[src/rtl/io_pkg.sv]
// Shared constants and types for the board I/O unit: switch/LED widths,
// register offsets below the top of the address space, and the register select.
package io_pkg;

    localparam int SW_WIDTH  = 10;
    localparam int LED_WIDTH = 10;

    localparam int LED_OFS = 0;
    localparam int SW_OFS  = 1;
    localparam int CHG_OFS = 2;

    typedef enum logic [1:0] {
        REG_NONE = 2'd0,
        REG_LED  = 2'd1,
        REG_SW   = 2'd2,
        REG_CHG  = 2'd3
    } io_reg_e;

endpackage

[src/rtl/io_debounce.sv]
// Switch synchroniser plus tick-sampled debounce producing the stable switch state.
// Latency 2 cycles to sync; with IO_DEBOUNCE_EN, D+1..2D+1 more to stable. No backpressure.
module io_debounce
    import io_pkg::*;
#(
    parameter int DEBOUNCE_CYCLES = 500000
)(
    input  logic                clk,
    input  logic                reset,
    input  logic [SW_WIDTH-1:0] i_sw,
    output logic [SW_WIDTH-1:0] o_sw_stable
);

    logic [SW_WIDTH-1:0] r_sw_meta;
    logic [SW_WIDTH-1:0] r_sw_sync;

    always_ff @(posedge clk) begin
        if (reset) begin
            r_sw_meta <= '0;
            r_sw_sync <= '0;
        end else begin
            r_sw_meta <= i_sw;
            r_sw_sync <= r_sw_meta;
        end
    end

`ifdef IO_DEBOUNCE_EN
    localparam int CNT_W = $clog2(DEBOUNCE_CYCLES);
    localparam logic [CNT_W-1:0] TICK_LAST = CNT_W'(DEBOUNCE_CYCLES - 1);

    logic [CNT_W-1:0]    r_tick_cnt;
    logic [SW_WIDTH-1:0] r_sample;
    logic [SW_WIDTH-1:0] r_sw_stable;
    logic                w_tick;
    logic [SW_WIDTH-1:0] w_agree;

    assign w_tick  = (r_tick_cnt == TICK_LAST);
    // A bit is accepted only when two consecutive ticks saw the same level.
    assign w_agree = ~(r_sw_sync ^ r_sample);

    always_ff @(posedge clk) begin
        if (reset) begin
            r_tick_cnt  <= '0;
            r_sample    <= '0;
            r_sw_stable <= '0;
        end else begin
            r_tick_cnt <= w_tick ? '0 : r_tick_cnt + CNT_W'(1);
            if (w_tick) begin
                r_sample    <= r_sw_sync;
                r_sw_stable <= (r_sample & w_agree) | (r_sw_stable & ~w_agree);
            end
        end
    end

    assign o_sw_stable = r_sw_stable;
`else
    logic [31:0] w_unused_cfg;
    assign w_unused_cfg = DEBOUNCE_CYCLES;
    assign o_sw_stable  = r_sw_sync;
`endif

endmodule

[src/rtl/board_io_ctrl.sv]
// Memory-mapped board I/O: LED register, debounced switches, sticky change flags.
// Read/write latency 1 cycle; no backpressure. IO_DEBOUNCE_EN enables switch debounce.
module board_io_ctrl
    import io_pkg::*;
#(
    parameter int DATA_WIDTH      = 16,
    parameter int ADDR_WIDTH      = 16,
    parameter int DEBOUNCE_CYCLES = 500000
)(
    input  logic                  clk,
    input  logic                  reset,
    input  logic [ADDR_WIDTH-1:0] addr,
    input  logic [DATA_WIDTH-1:0] wr_data,
    input  logic                  we,
    input  logic                  re,
    output logic [DATA_WIDTH-1:0] rd_data,
    output logic                  io_sel,
    input  logic [SW_WIDTH-1:0]   sw,
    output logic [LED_WIDTH-1:0]  leds
);

    localparam logic [ADDR_WIDTH-1:0] ALL1     = '1;
    localparam logic [ADDR_WIDTH-1:0] LED_ADDR = ALL1 - ADDR_WIDTH'(LED_OFS);
    localparam logic [ADDR_WIDTH-1:0] SW_ADDR  = ALL1 - ADDR_WIDTH'(SW_OFS);
    localparam logic [ADDR_WIDTH-1:0] CHG_ADDR = ALL1 - ADDR_WIDTH'(CHG_OFS);

    io_reg_e               w_sel;
    logic [SW_WIDTH-1:0]   w_sw_stable;
    logic [SW_WIDTH-1:0]   w_chg_set;
    logic                  w_chg_clr;
    logic [DATA_WIDTH-1:0] w_rd_nxt;

    logic [LED_WIDTH-1:0]  r_leds;
    logic [SW_WIDTH-1:0]   r_stable_q;
    logic [SW_WIDTH-1:0]   r_chg;
    logic [DATA_WIDTH-1:0] r_rd_data;

    io_debounce #(
        .DEBOUNCE_CYCLES (DEBOUNCE_CYCLES)
    ) u_debounce (
        .clk         (clk),
        .reset       (reset),
        .i_sw        (sw),
        .o_sw_stable (w_sw_stable)
    );

    always_comb begin
        w_sel = REG_NONE;
        if (addr == LED_ADDR) begin
            w_sel = REG_LED;
        end else if (addr == SW_ADDR) begin
            w_sel = REG_SW;
        end else if (addr == CHG_ADDR) begin
            w_sel = REG_CHG;
        end
    end

    assign io_sel = (w_sel != REG_NONE);

    always_ff @(posedge clk) begin
        if (reset) begin
            r_leds <= '0;
        end else if (we && (w_sel == REG_LED)) begin
            r_leds <= wr_data[LED_WIDTH-1:0];
        end
    end

    generate
        if (DATA_WIDTH > LED_WIDTH) begin : g_wr_hi
            logic w_unused_wr_hi;
            assign w_unused_wr_hi = ^wr_data[DATA_WIDTH-1:LED_WIDTH];
        end
    endgenerate

    assign w_chg_set = w_sw_stable ^ r_stable_q;
    assign w_chg_clr = re && (w_sel == REG_CHG);

    // A transition arriving together with a clearing read must not be lost.
    always_ff @(posedge clk) begin
        if (reset) begin
            r_stable_q <= '0;
            r_chg      <= '0;
        end else begin
            r_stable_q <= w_sw_stable;
            r_chg      <= (r_chg & ~{SW_WIDTH{w_chg_clr}}) | w_chg_set;
        end
    end

    always_comb begin
        w_rd_nxt = '0;
        case (w_sel)
            REG_LED: w_rd_nxt[LED_WIDTH-1:0] = r_leds;
            REG_SW:  w_rd_nxt[SW_WIDTH-1:0]  = w_sw_stable;
            REG_CHG: w_rd_nxt[SW_WIDTH-1:0]  = r_chg;
            default: w_rd_nxt = '0;
        endcase
    end

    always_ff @(posedge clk) begin
        if (reset) begin
            r_rd_data <= '0;
        end else if (re) begin
            r_rd_data <= w_rd_nxt;
        end
    end

    assign rd_data = r_rd_data;
    assign leds    = r_leds;

endmodule
[config.mk]
export PLATFORM = asap7
export DESIGN_NAME = board_io_ctrl
export DESIGN_NICKNAME = d
export VERILOG_FILES = /design/src/rtl/io_pkg.sv /design/src/rtl/io_debounce.sv /design/src/rtl/board_io_ctrl.sv
export SDC_FILE = /design/constraint.sdc
export NUM_CORES = 1
export LEC_CHECK = 0
export BUFFER_PORTS_ARGS = -buffer_cell BUFx2_ASAP7_75t_R
export CORE_MARGIN = 1
export CORE_UTILIZATION = 45
export CORNER = BC
export CTS_CLUSTER_DIAMETER = 10
export DETAILED_ROUTE_END_ITERATION = 8
export PLACE_DENSITY = 0.73
export SLEW_MARGIN = 0
export SYNTH_ARGS = -nofsm -noshare
export SYNTH_HDL_FRONTEND = slang
export SYNTH_SLANG_ARGS = --single-unit
[constraint.sdc]
# times in ps, capacitances in fF
create_clock -name clk -period 170 [get_ports clk]
set_input_delay 51 -clock clk [delete_from_list [all_inputs] [get_ports clk]]
set_output_delay 51 -clock clk [all_outputs]
set_load 5 [all_outputs]
==> results of run 1 <==
[logic make-up after synthesis]
family	synth area share, %
AO/OA/AOI/OAI	27.1
XOR/XNOR	4.22
buffers and inverters	9.06
flip-flops	46.0
other	0.115
AND/OR/NAND/NOR	13.4
[power groups by stage]
stage / Sequential (mW) / Combinational [mW] / Clock, mW
3_5_place_dp: 0.584 / 0.135 / 0
5_1_grt: 0.564 / 0.144 / 0.454
6_report: 0.563 / 0.138 / 0.434
3_3_place_gp: 0.584 / 0.134 / 0
2_1_floorplan: 0.583 / 0.103 / 0
4_1_cts: 0.564 / 0.139 / 0.438
[registers in the layout, indices dropped and copies added (netlist names)]
| signal | flops |
|---|---|
| leds | 10 |
| r_chg | 10 |
| r_stable_q | 10 |
| rd_data | 10 |
| u_debounce.o_sw_stable | 10 |
| u_debounce.r_sw_meta | 10 |
[per-layer routing]
metal / wire (um) / part of all wire (%) / vias to the layer above / track usage (%)
M7: 0 / 0 / - / 0
M2: 240 / 42 / 1191 / 12.9
M5: 33 / 5.8 / 0 / 2.66
M4: 52 / 9.1 / 40 / 3.25
M3: 245 / 43 / 113 / 10.5
M1: - / - / 996 / -
M6: 0 / 0 / 0 / 0
[what timing repair did]
item                                    4_1_cts  5_1_grt
gates resized for setup                       8       10
endpoints found under the setup margin        1       10
setup buffers                                 3        0
pin swaps                                     5        1
[per-stage QoR]
| stage | power, mW | std cells | hold slack, ps | worst slack (ps) |
|---|---|---|---|---|
| after global routing | 1.16 | 402 | 12.2 | -11.7 |
| final | 1.14 | 402 | 15.7 | -10.4 |
| after detailed placement | 0.719 | 384 | 33.1 | -27.8 |
| after floorplan | 0.686 | 264 | 32.8 | -9.23 |
| after global placement | 0.717 | 384 | 32.9 | -27.0 |
| after CTS | 1.14 | 402 | 14.4 | -9.65 |
[critical path, cell delays in order]
cell and delay [ps]:
BUFx6f 9, AND2x4 13, OA21x2 16, AND4x1 22
BUFx3 17
[cell type report]
cell class / count / area (sq um)
clock inverters: 2 / 0.146
clock buffers: 13 / 1.63
well taps: 66 / 1.92
flip-flops and latches: 60 / 17.5
multi-input cells: 135 / 17.1
inverters: 43 / 1.90
fillers: 395 / 34.6
repair buffers: 77 / 6.33
tie cells: 6 / 0.262
[worst max-delay path by stage]
stage	startpoint	end	depth (start not counted)
2_1_floorplan	addr[12]	rd_data[0]	5
3_3_place_gp	addr[12]	rd_data[7]	6
3_5_place_dp	addr[15]	rd_data[7]	6
4_1_cts	addr[3]	io_sel	5
5_1_grt	addr[2]	io_sel	5
6_report	addr[3]	io_sel	5
[placed cells by master (no fill, tap or decap), drive strengths merged]
| cell | count |
|---|---|
| NAND2 | 1 |
| DFFHQN | 60 |
| NOR2 | 21 |
| XNOR2 | 10 |
| OA211 | 10 |
| AO32 | 10 |
| AO31 | 20 |
| OR2 | 10 |
| AND4 | 7 |
| TIELO | 6 |
| INV | 45 |
| AND2 | 13 |
| AND5 | 2 |
| BUF | 90 |
| AOI21 | 10 |
| OA21 | 21 |
==> results.tsv, run 1 <==
stage	metric	value	unit
run_status	outcome	finished with violations	
run_status	violated checks	setup timing	
die	Die ar.	125	sq um
sta	Hold Vio Cnt, Final	0	
die	core area	81.3	sq um
sta	relative slew slack	71.2	%
synthesis	most numerous cell in the Yosys netlist	DFFHQNx1	
die	die height	11.2	um
grt	first-pass GRT wire length	950	um
setup_path	flop2flop setup slack	70	ps
placed_design	gpl congestion	0.524	
drt	drt drc	0	
min_path	Hold Crit Endpoint	u_debounce.r_sw_meta[2]	
clock_network	number of hold buffers added after CTS	0	
sta	Tmin final	180	ps
clock_network	Max clock buf depth	2	
sta	highest clock rate	5.54	GHz
clock_network	CTS buffer count	9	
synthesis	post-synth cell types	20	
grt	largest net degree at the start of global routing	31	
setup_path	CP Capture Type	primary output	
synthesis	sequential fraction of the synthesis area	46.0	%
sta	final worst slack	-10.4	ps
clock_network	Root Driver	BUFx2	
drt	Pre-antenna DRT Iters	3	
min_path	hold_sp	sw[2]	
clock_network	H-tree depth	3	
synthesis	Commonest cells post-synth	DFFHQNx1, INVx1, NOR2x1, OA21x2, AO31x2	
setup_path	worst endpoint data arrival time	129	ps
placed_design	IO Port Bufs	60	
layout	Final Util	57.5	%
synthesis	Synth Warn #	1	
sta	setup_tns	-10.4	ps
sta	fin crit share	106	%
setup_path	CP Class	in -> out	
power	Comb power frac	12.2	%
job	max-cap violation count	0	
sta	Clock Skew	3.03	ps
grt	number of global-route vias before repair	2248	
placed_design	post-DP HPWL	442	um
clock_network	Skew-Pair Late Insertion Delay	44	ps
grt	grt total ovfl	0	
power	Clock Power Share	38.2	%
power	Peak supply drop	6310	uV
clock_network	CTS tree	built	
layout	Design Area, Final	46.8	sq um
die	Die Wd	11.2	um
synthesis	synth top area cells	DFFHQNx1, AO31x2, OA21x2	
clock_network	clock edge transition at the registers on the reported setup and hold paths	22	ps
drt	Final ANT Viol Nets	0	
min_path	WHS Path Cells	2	
synthesis	Synth top area share	46.0	%
layout	fin nets	378	
power	internal cell power	0.862	mW
sta	Finish-stage setup viols	1	
power	Net Sw Power	0.273	mW
drt	final wirelength	572	um
drt	vias per cell	5.82	
drt	routed len/inst	1.42	um
layout	Area Growth Syn to Fin	23.1	%
setup_path	worst r2r dst	rd_data[2]	
sta	Worst-Margin Slew	92.1	ps
layout	fraction of layout cells with a size suffix above 1	53.9	%
sta	RSZ-0062 raised after global routing	yes	
die	Initial Utilization	46.7	%
synthesis	Post-Synthesis Cells	259	
clock_network	total clock sinks	60	
setup_path	Worst Reg2Reg Path Length in Cells	3	
grt	Total GRT Usage	5.93	%
layout	ANT cells	0	
setup_path	Worst R2R Start	u_debounce.o_sw_stable[2]	
synthesis	Avg Cell Area, Syn	0.147	sq um
synthesis	post-synth top area cell	DFFHQNx1	
setup_path	CP required	119	ps
synthesis	most common flop cell mapped by yosys	DFFHQNx1	
setup_path	crit-path max FO	3	
drt	total number of vias	2340	
power	Leak Pwr	27.6	nW
die	Top-Level Pins	73	
placed_design	placed inst area	44.4	sq um
setup_path	crit start category	primary input	
synthesis	Seq cells post-synth	60	
power	Power Density	24300	nW/um^2
synthesis	Cell Area, Synth	38.0	sq um
synthesis	asr flop ratio synth	0	%
die	# rows	33	
sta	fin. max-slew vios	0	
power	switching share of power	24.1	%
power	Reg power frac	49.6	%
drt	DR iter-0 viols	34	
min_path	Hold Path Class	in -> reg	
(Power assumes the default switching activity.)
==> inputs of run 2 (changes only) <==
--- a/config.mk
+++ b/config.mk
@@ -12,6 +12,7 @@
 export CTS_CLUSTER_DIAMETER = 10
 export DETAILED_ROUTE_END_ITERATION = 8
 export PLACE_DENSITY = 0.73
+export REMOVE_ABC_BUFFERS = 1
 export SLEW_MARGIN = 0
 export SYNTH_ARGS = -nofsm -noshare
 export SYNTH_HDL_FRONTEND = slang
==> run 2 against run 1 <==
The run still ends with setup timing unresolved. Clock power rose by 21%. Clock-buffer cell count rose by 3. Worst setup slack about the same. Global-route usage increased by 0.078 points. Register-to-register slack is essentially flat. Critical path depth fell by 1. Worst hold slack lost 0.16 ps. Largest power group unchanged.
==> results.tsv, run 2 (same netlist as run 1, synthesis figures left out) <==
stage	metric	value	unit
die	# rows	33	
layout	Area Growth Syn to Fin	24.7	%
layout	most frequent cells in the layout	DFFHQNx1, BUFx2, INVx1	
die	Die ar.	125	sq um
clock_network	CTS buffer count	9	
layout	fin nets	377	
sta	Finish-stage setup viols	1	
grt	Total GRT Usage	6.01	%
grt	number of global-route vias before repair	2311	
setup_path	worst endpoint data arrival time	129	ps
die	core area	81.3	sq um
drt	vias per cell	5.68	
clock_network	Max clock buf depth	2	
setup_path	CP Capture Type	primary output	
setup_path	CP Class	in -> out	
drt	M3 Wirelength	259	um
setup_path	worst path cell trace	BUFx2, AND4x2, AND4x1, BUFx3	
die	die height	11.2	um
layout	Design Area, Final	47.4	sq um
min_path	Hold Path Class	in -> reg	
sta	RSZ-0062 raised after global routing	yes	
sta	relative slew slack	71.7	%
drt	Pre-antenna DRT Iters	4	
grt	largest net degree at the start of global routing	31	
layout	Multi-input gate area	17.1	sq um
setup_path	CP peak stage delay	27	ps
layout	fraction of layout cells with a size suffix above 1	53.9	%
drt	routed len/inst	1.43	um
job	max-cap violation count	0	
drt	total number of vias	2283	
sta	Tmin final	180	ps
sta	Worst-Margin Slew	90.7	ps
sta	Hold Vio Cnt, Final	0	
die	Top-Level Pins	73	
setup_path	CP required	119	ps
layout	most common cell after layout, fill and taps aside	DFFHQNx1	
clock_network	total clock sinks	60	
setup_path	crit start category	primary input	
sta	highest clock rate	5.54	GHz
drt	M4 WL post-DR	51	um
grt	first-pass GRT wire length	966	um
drt	M2 wire length	218	um
clock_network	Root Driver	BUFx2	
drt	final wirelength	574	um
die	Initial Utilization	46.7	%
drt	Final ANT Viol Nets	0	
clock_network	CTS tree	built	
die	Die Wd	11.2	um
placed_design	placed inst area	44.3	sq um
layout	# fillers	385	
drt	drt drc	0	
layout	Cell Count, Final, Fillers Out	402	
sta	Clock Skew	3.27	ps
layout	storage element area	17.5	sq um
layout	ANT cells	0	
setup_path	crit-path max FO	2	
run_status	outcome	finished with violations	
clock_network	clock edge transition at the registers on the reported setup and hold paths	23	ps
power	Peak supply drop	8630	uV
placed_design	DP Cell Count	382	
setup_path	worst path buffer plus inverter count	2	
run_status	violated checks	setup timing	
placed_design	gpl congestion	0.558	
setup_path	CP top delay family	simple AND/OR/NAND/NOR gates	
sta	fin. max-slew vios	0	
setup_path	critical path's slowest cell	AND4x2	
clock_network	Skew-Pair Late Insertion Delay	44	ps
drt	DR iter-0 viols	62	
clock_network	number of hold buffers added after CTS	0	
power	Power Density	26000	nW/um^2
sta	final worst slack	-10.4	ps
placed_design	post-DP HPWL	444	um
clock_network	H-tree depth	3	
power	Leak Pwr	28.2	nW
sta	fin crit share	106	%
placed_design	IO Port Bufs	60	
power	final total power	1.23	mW
grt	grt total ovfl	0	
run 2: path summary, 6_finish.rpt:
kind / startpoint / to / slack, ps / cells after the start
max reg2reg: u_debounce.o_sw_stable[3] / rd_data[3] / 70 / 3
min: sw[0] / u_debounce.r_sw_meta[0] / 16 / 2
max: addr[11] / io_sel / -10 / 4
min reg2reg: u_debounce.r_sw_meta[6] / u_debounce.o_sw_stable[6] / 32 / 1
run 2: per-stage QoR:
stage	TNS (ps)	setup slack [ps]	util, %	hold WS, ps
finish	-10.4	-10.4	58.3	15.5
global route	-11.7	-11.7	58.3	11.3
CTS	-10.9	-10.9	57.9	13.8
detailed placement	-750	-31.3	54.5	33.1
global placement	-719	-28.5	54.5	32.9
floorplan	-1277	-71.1	-	32.4
run 2: layout make-up:
| class | count | area share, % |
|---|---|---|
| flip-flops and latches | 60 | 36.9 |
| multi-input cells | 135 | 36.0 |
| repair buffers | 76 | 13.7 |
| clock buffers | 16 | 4.77 |
| well taps | 66 | 4.06 |
| inverters | 43 | 4.00 |
| tie cells | 6 | 0.554 |
run 2: worst reg2reg max path, stage delays in order (launching register included):
cell,delay [ps]
DFFHQNx1,47
INVx1,11
AO32x1,19
OA21x2,15
run 2: where the power goes:
group | internal (mW) | switching (mW) | total [mW]
clock network | 0.333 | 0.194 | 0.527
logic | 0.0744 | 0.0669 | 0.141
registers | 0.550 | 0.0130 | 0.563
total | 0.958 | 0.274 | 1.23
run 2: routing by layer:
metal / global-route usage (%) / share of wire (%) / up-vias
M3: 10.9 / 45 / 120
M1: - / - / 995
M2: 12.5 / 38 / 1113
M4: 2.34 / 8.9 / 55
M5: 3.98 / 7.8 / 0
M6: 0 / 0 / 0
M7: 0 / 0 / -
run 2: timing repair:
item / 4_1_cts / 5_1_grt
pin swaps: 5 / 3
setup buffers: 3 / 1
hold endpoints to repair: 0 / 0
resized for setup: 11 / 11
endpoints found under the setup margin: 1 / 7
==> inputs of run 3 (changes only) <==
--- a/config.mk
+++ b/config.mk
@@ -11,9 +11,11 @@
 export CORNER = BC
 export CTS_CLUSTER_DIAMETER = 10
 export DETAILED_ROUTE_END_ITERATION = 8
-export PLACE_DENSITY = 0.73
+export PLACE_DENSITY = 0.72
 export REMOVE_ABC_BUFFERS = 1
 export SLEW_MARGIN = 0
 export SYNTH_ARGS = -nofsm -noshare
 export SYNTH_HDL_FRONTEND = slang
+export SYNTH_HIERARCHICAL = 1
+export SYNTH_MINIMUM_KEEP_SIZE = 0
 export SYNTH_SLANG_ARGS = --single-unit
==> run 3 against run 2 <==
The run still ends with setup timing unresolved. Maximum frequency shrank 8.3%. Sequential power is essentially flat. Cell area grew 1.2%.
==> results.tsv, run 3 <==
stage	metric	value	unit
run_status	outcome	finished with violations	
run_status	violated checks	setup timing	
clock_network	CTS tree	built	
min_path	hold_sp	sw[3]	
synthesis	Post-Synthesis Cells	258	
clock_network	Skew-Pair Late Insertion Delay	44	ps
setup_path	Worst Reg2Reg Path Length in Cells	3	
placed_design	post-DP HPWL	458	um
setup_path	CP required	119	ps
sta	relative slew slack	76.7	%
setup_path	crit start category	primary input	
setup_path	worst r2r dst	rd_data[4]	
placed_design	worst slack, placed	-38.0	ps
job	max-cap violation count	0	
die	# rows	34	
sta	final worst slack	-26.8	ps
sta	RSZ-0062 raised after global routing	yes	
placed_design	DP Cell Count	391	
min_path	Hold Path Class	in -> reg	
sta	Finish-stage setup viols	1	
sta	highest clock rate	5.08	GHz
setup_path	CP Capture Type	primary output	
synthesis	Commonest cells post-synth	DFFHQNx1, INVx1, AND2x2, OA21x2, AO31x2	
drt	Final ANT Viol Nets	0	
setup_path	flop2flop setup slack	72	ps
grt	Total GRT Usage	6.15	%
grt	first-pass GRT wire length	986	um
drt	M4 WL post-DR	54	um
synthesis	sequential fraction of the synthesis area	45.2	%
clock_network	number of hold buffers added after CTS	0	
clock_network	clock edge transition at the registers on the reported setup and hold paths	24	ps
die	Top-Level Pins	73	
grt	largest net degree at the start of global routing	31	
synthesis	most common flop cell mapped by yosys	DFFHQNx1	
sta	Worst-Margin Slew	74.4	ps
layout	fin nets	384	
synthesis	Synth Warn #	33	
drt	M3 Wirelength	282	um
drt	routed len/inst	1.46	um
power	Power Density	21600	nW/um^2
layout	Final Util	56.6	%
die	core area	84.8	sq um
die	Die Wd	11.3	um
synthesis	Synth top area share	45.2	%
placed_design	IO Port Bufs	60	
synthesis	post-synth cell types	25	
layout	most frequent cells in the layout	DFFHQNx1, BUFx2, INVx1	
clock_network	Max clock buf depth	2	
setup_path	CP Class	in -> out	
sta	Hold Vio Cnt, Final	0	
drt	M2 wire length	224	um
drt	drt drc	0	
sta	Worst Hold Margin	15.2	ps
synthesis	Avg Cell Area, Syn	0.150	sq um
drt	total number of vias	2339	
layout	most common cell after layout, fill and taps aside	DFFHQNx1	
synthesis	post-synth top area cell	DFFHQNx1	
clock_network	Root Driver	BUFx2	
placed_design	gpl congestion	0.558	
layout	fraction of layout cells with a size suffix above 1	60.3	%
clock_network	total clock sinks	60	
layout	Area Growth Syn to Fin	23.9	%
setup_path	Worst Setup SP	addr[3]	
sta	fin. max-slew vios	0	
synthesis	asr flop ratio synth	0	%
clock_network	CTS buffer count	9	
die	Die ar.	127	sq um
layout	storage element area	17.5	sq um
grt	grt total ovfl	0	
die	die height	11.3	um
drt	DR iter-0 viols	32	
layout	Multi-input gate area	17.5	sq um
sta	Clock Skew	3.28	ps
grt	number of global-route vias before repair	2266	
die	Initial Utilization	45.6	%
sta	fin crit share	116	%
setup_path	crit-path max FO	2	
synthesis	Seq cells post-synth	60	
setup_path	Worst setup endpoint	io_sel	
power	Peak supply drop	5730	uV
synthesis	synth top area cells	DFFHQNx1, AO31x2, OA21x2	
drt	final wirelength	600	um
synthesis	Cell Area, Synth	38.7	sq um
sta	Tmin final	197	ps
drt	Pre-antenna DRT Iters	3	
clock_network	H-tree depth	3	
layout	# fillers	412	
synthesis	most numerous cell in the Yosys netlist	DFFHQNx1	
drt	Highest Signal Layer	M5	
layout	ANT cells	0	
drt	vias per cell	5.69	
layout	Cell Count, Final, Fillers Out	411	
power	Leak Pwr	29.4	nW
setup_path	Worst R2R Start	u_debounce/o_sw_stable[4]	
setup_path	worst endpoint data arrival time	146	ps
sta	setup_tns	-26.8	ps
-- run 3: changes by cell type after synthesis, sizes merged --
cell	change
AND3	+1
INV	+1
OA21	-1
XOR2	+10
AO31	-1
OA31	+1
AND2	+10
BUF	-2
NOR2	-10
XNOR2	-10
-- run 3: worst max-delay path, stage by stage --
cell    delay (ps)
BUFx6f           9
AND4x1          25
AND4x2          28
OA21x2          17
BUFx6f          13
-- run 3: how the worst min path moves through the flow --
stage                                      to  cells past startpoint
floorplan           u_debounce/o_sw_stable[0]                      1
global placement    u_debounce/o_sw_stable[7]                      1
detailed placement  u_debounce/o_sw_stable[7]                      1
CTS                   u_debounce/r_sw_meta[0]                      2
global route          u_debounce/r_sw_meta[0]                      2
finish                u_debounce/r_sw_meta[3]                      2
-- run 3: layout make-up --
class	instances	share of cell area (%)
clock buffers	11	1.85
clock inverters	5	0.882
inverters	44	4.17
multi-input cells	135	36.6
flip-flops and latches	60	36.5
well taps	68	4.13
tie cells	6	0.547
repair buffers	82	15.4
-- run 3: kinds of logic after synthesis --
kind of cell	Yosys count	share of synthesized area (%)
buffers and inverters	62	9.34
AO/OA/AOI/OAI	70	26.3
XOR/XNOR	10	4.14
other	1	0.113
AND/OR/NAND/NOR	55	14.8
flip-flops	60	45.2
-- run 3: repair_timing --
action | 4_1_cts | 5_1_grt
setup endpoints to repair | 1 | 12
setup buffers | 3 | 1
gates cloned | 0 | 0
gates resized for setup | 23 | 15
pin swaps | 4 | 2
-- run 3: routing by layer --
layer  global-route usage [%]  vias up
M5                       3.15        0
M2                       12.4     1165
M1                          -     1009
M7                          0        -
M6                          0        0
M3                       11.7      121
M4                       3.07       44
-- run 3: power by group --
group	switching, mW	internal, mW
logic	0.0712	0.0780
clock network	0.208	0.118
registers	0.0116	0.550
total	0.291	0.746
-- run 3: metrics by stage --
stage                     power [mW]  instance area, sq um
after floorplan                0.671                  37.3
after detailed placement       0.726                  45.5
after global routing            1.07                  48.0
after global placement         0.724                  45.5
final                           1.04                  48.0
after CTS                       1.04                  47.6
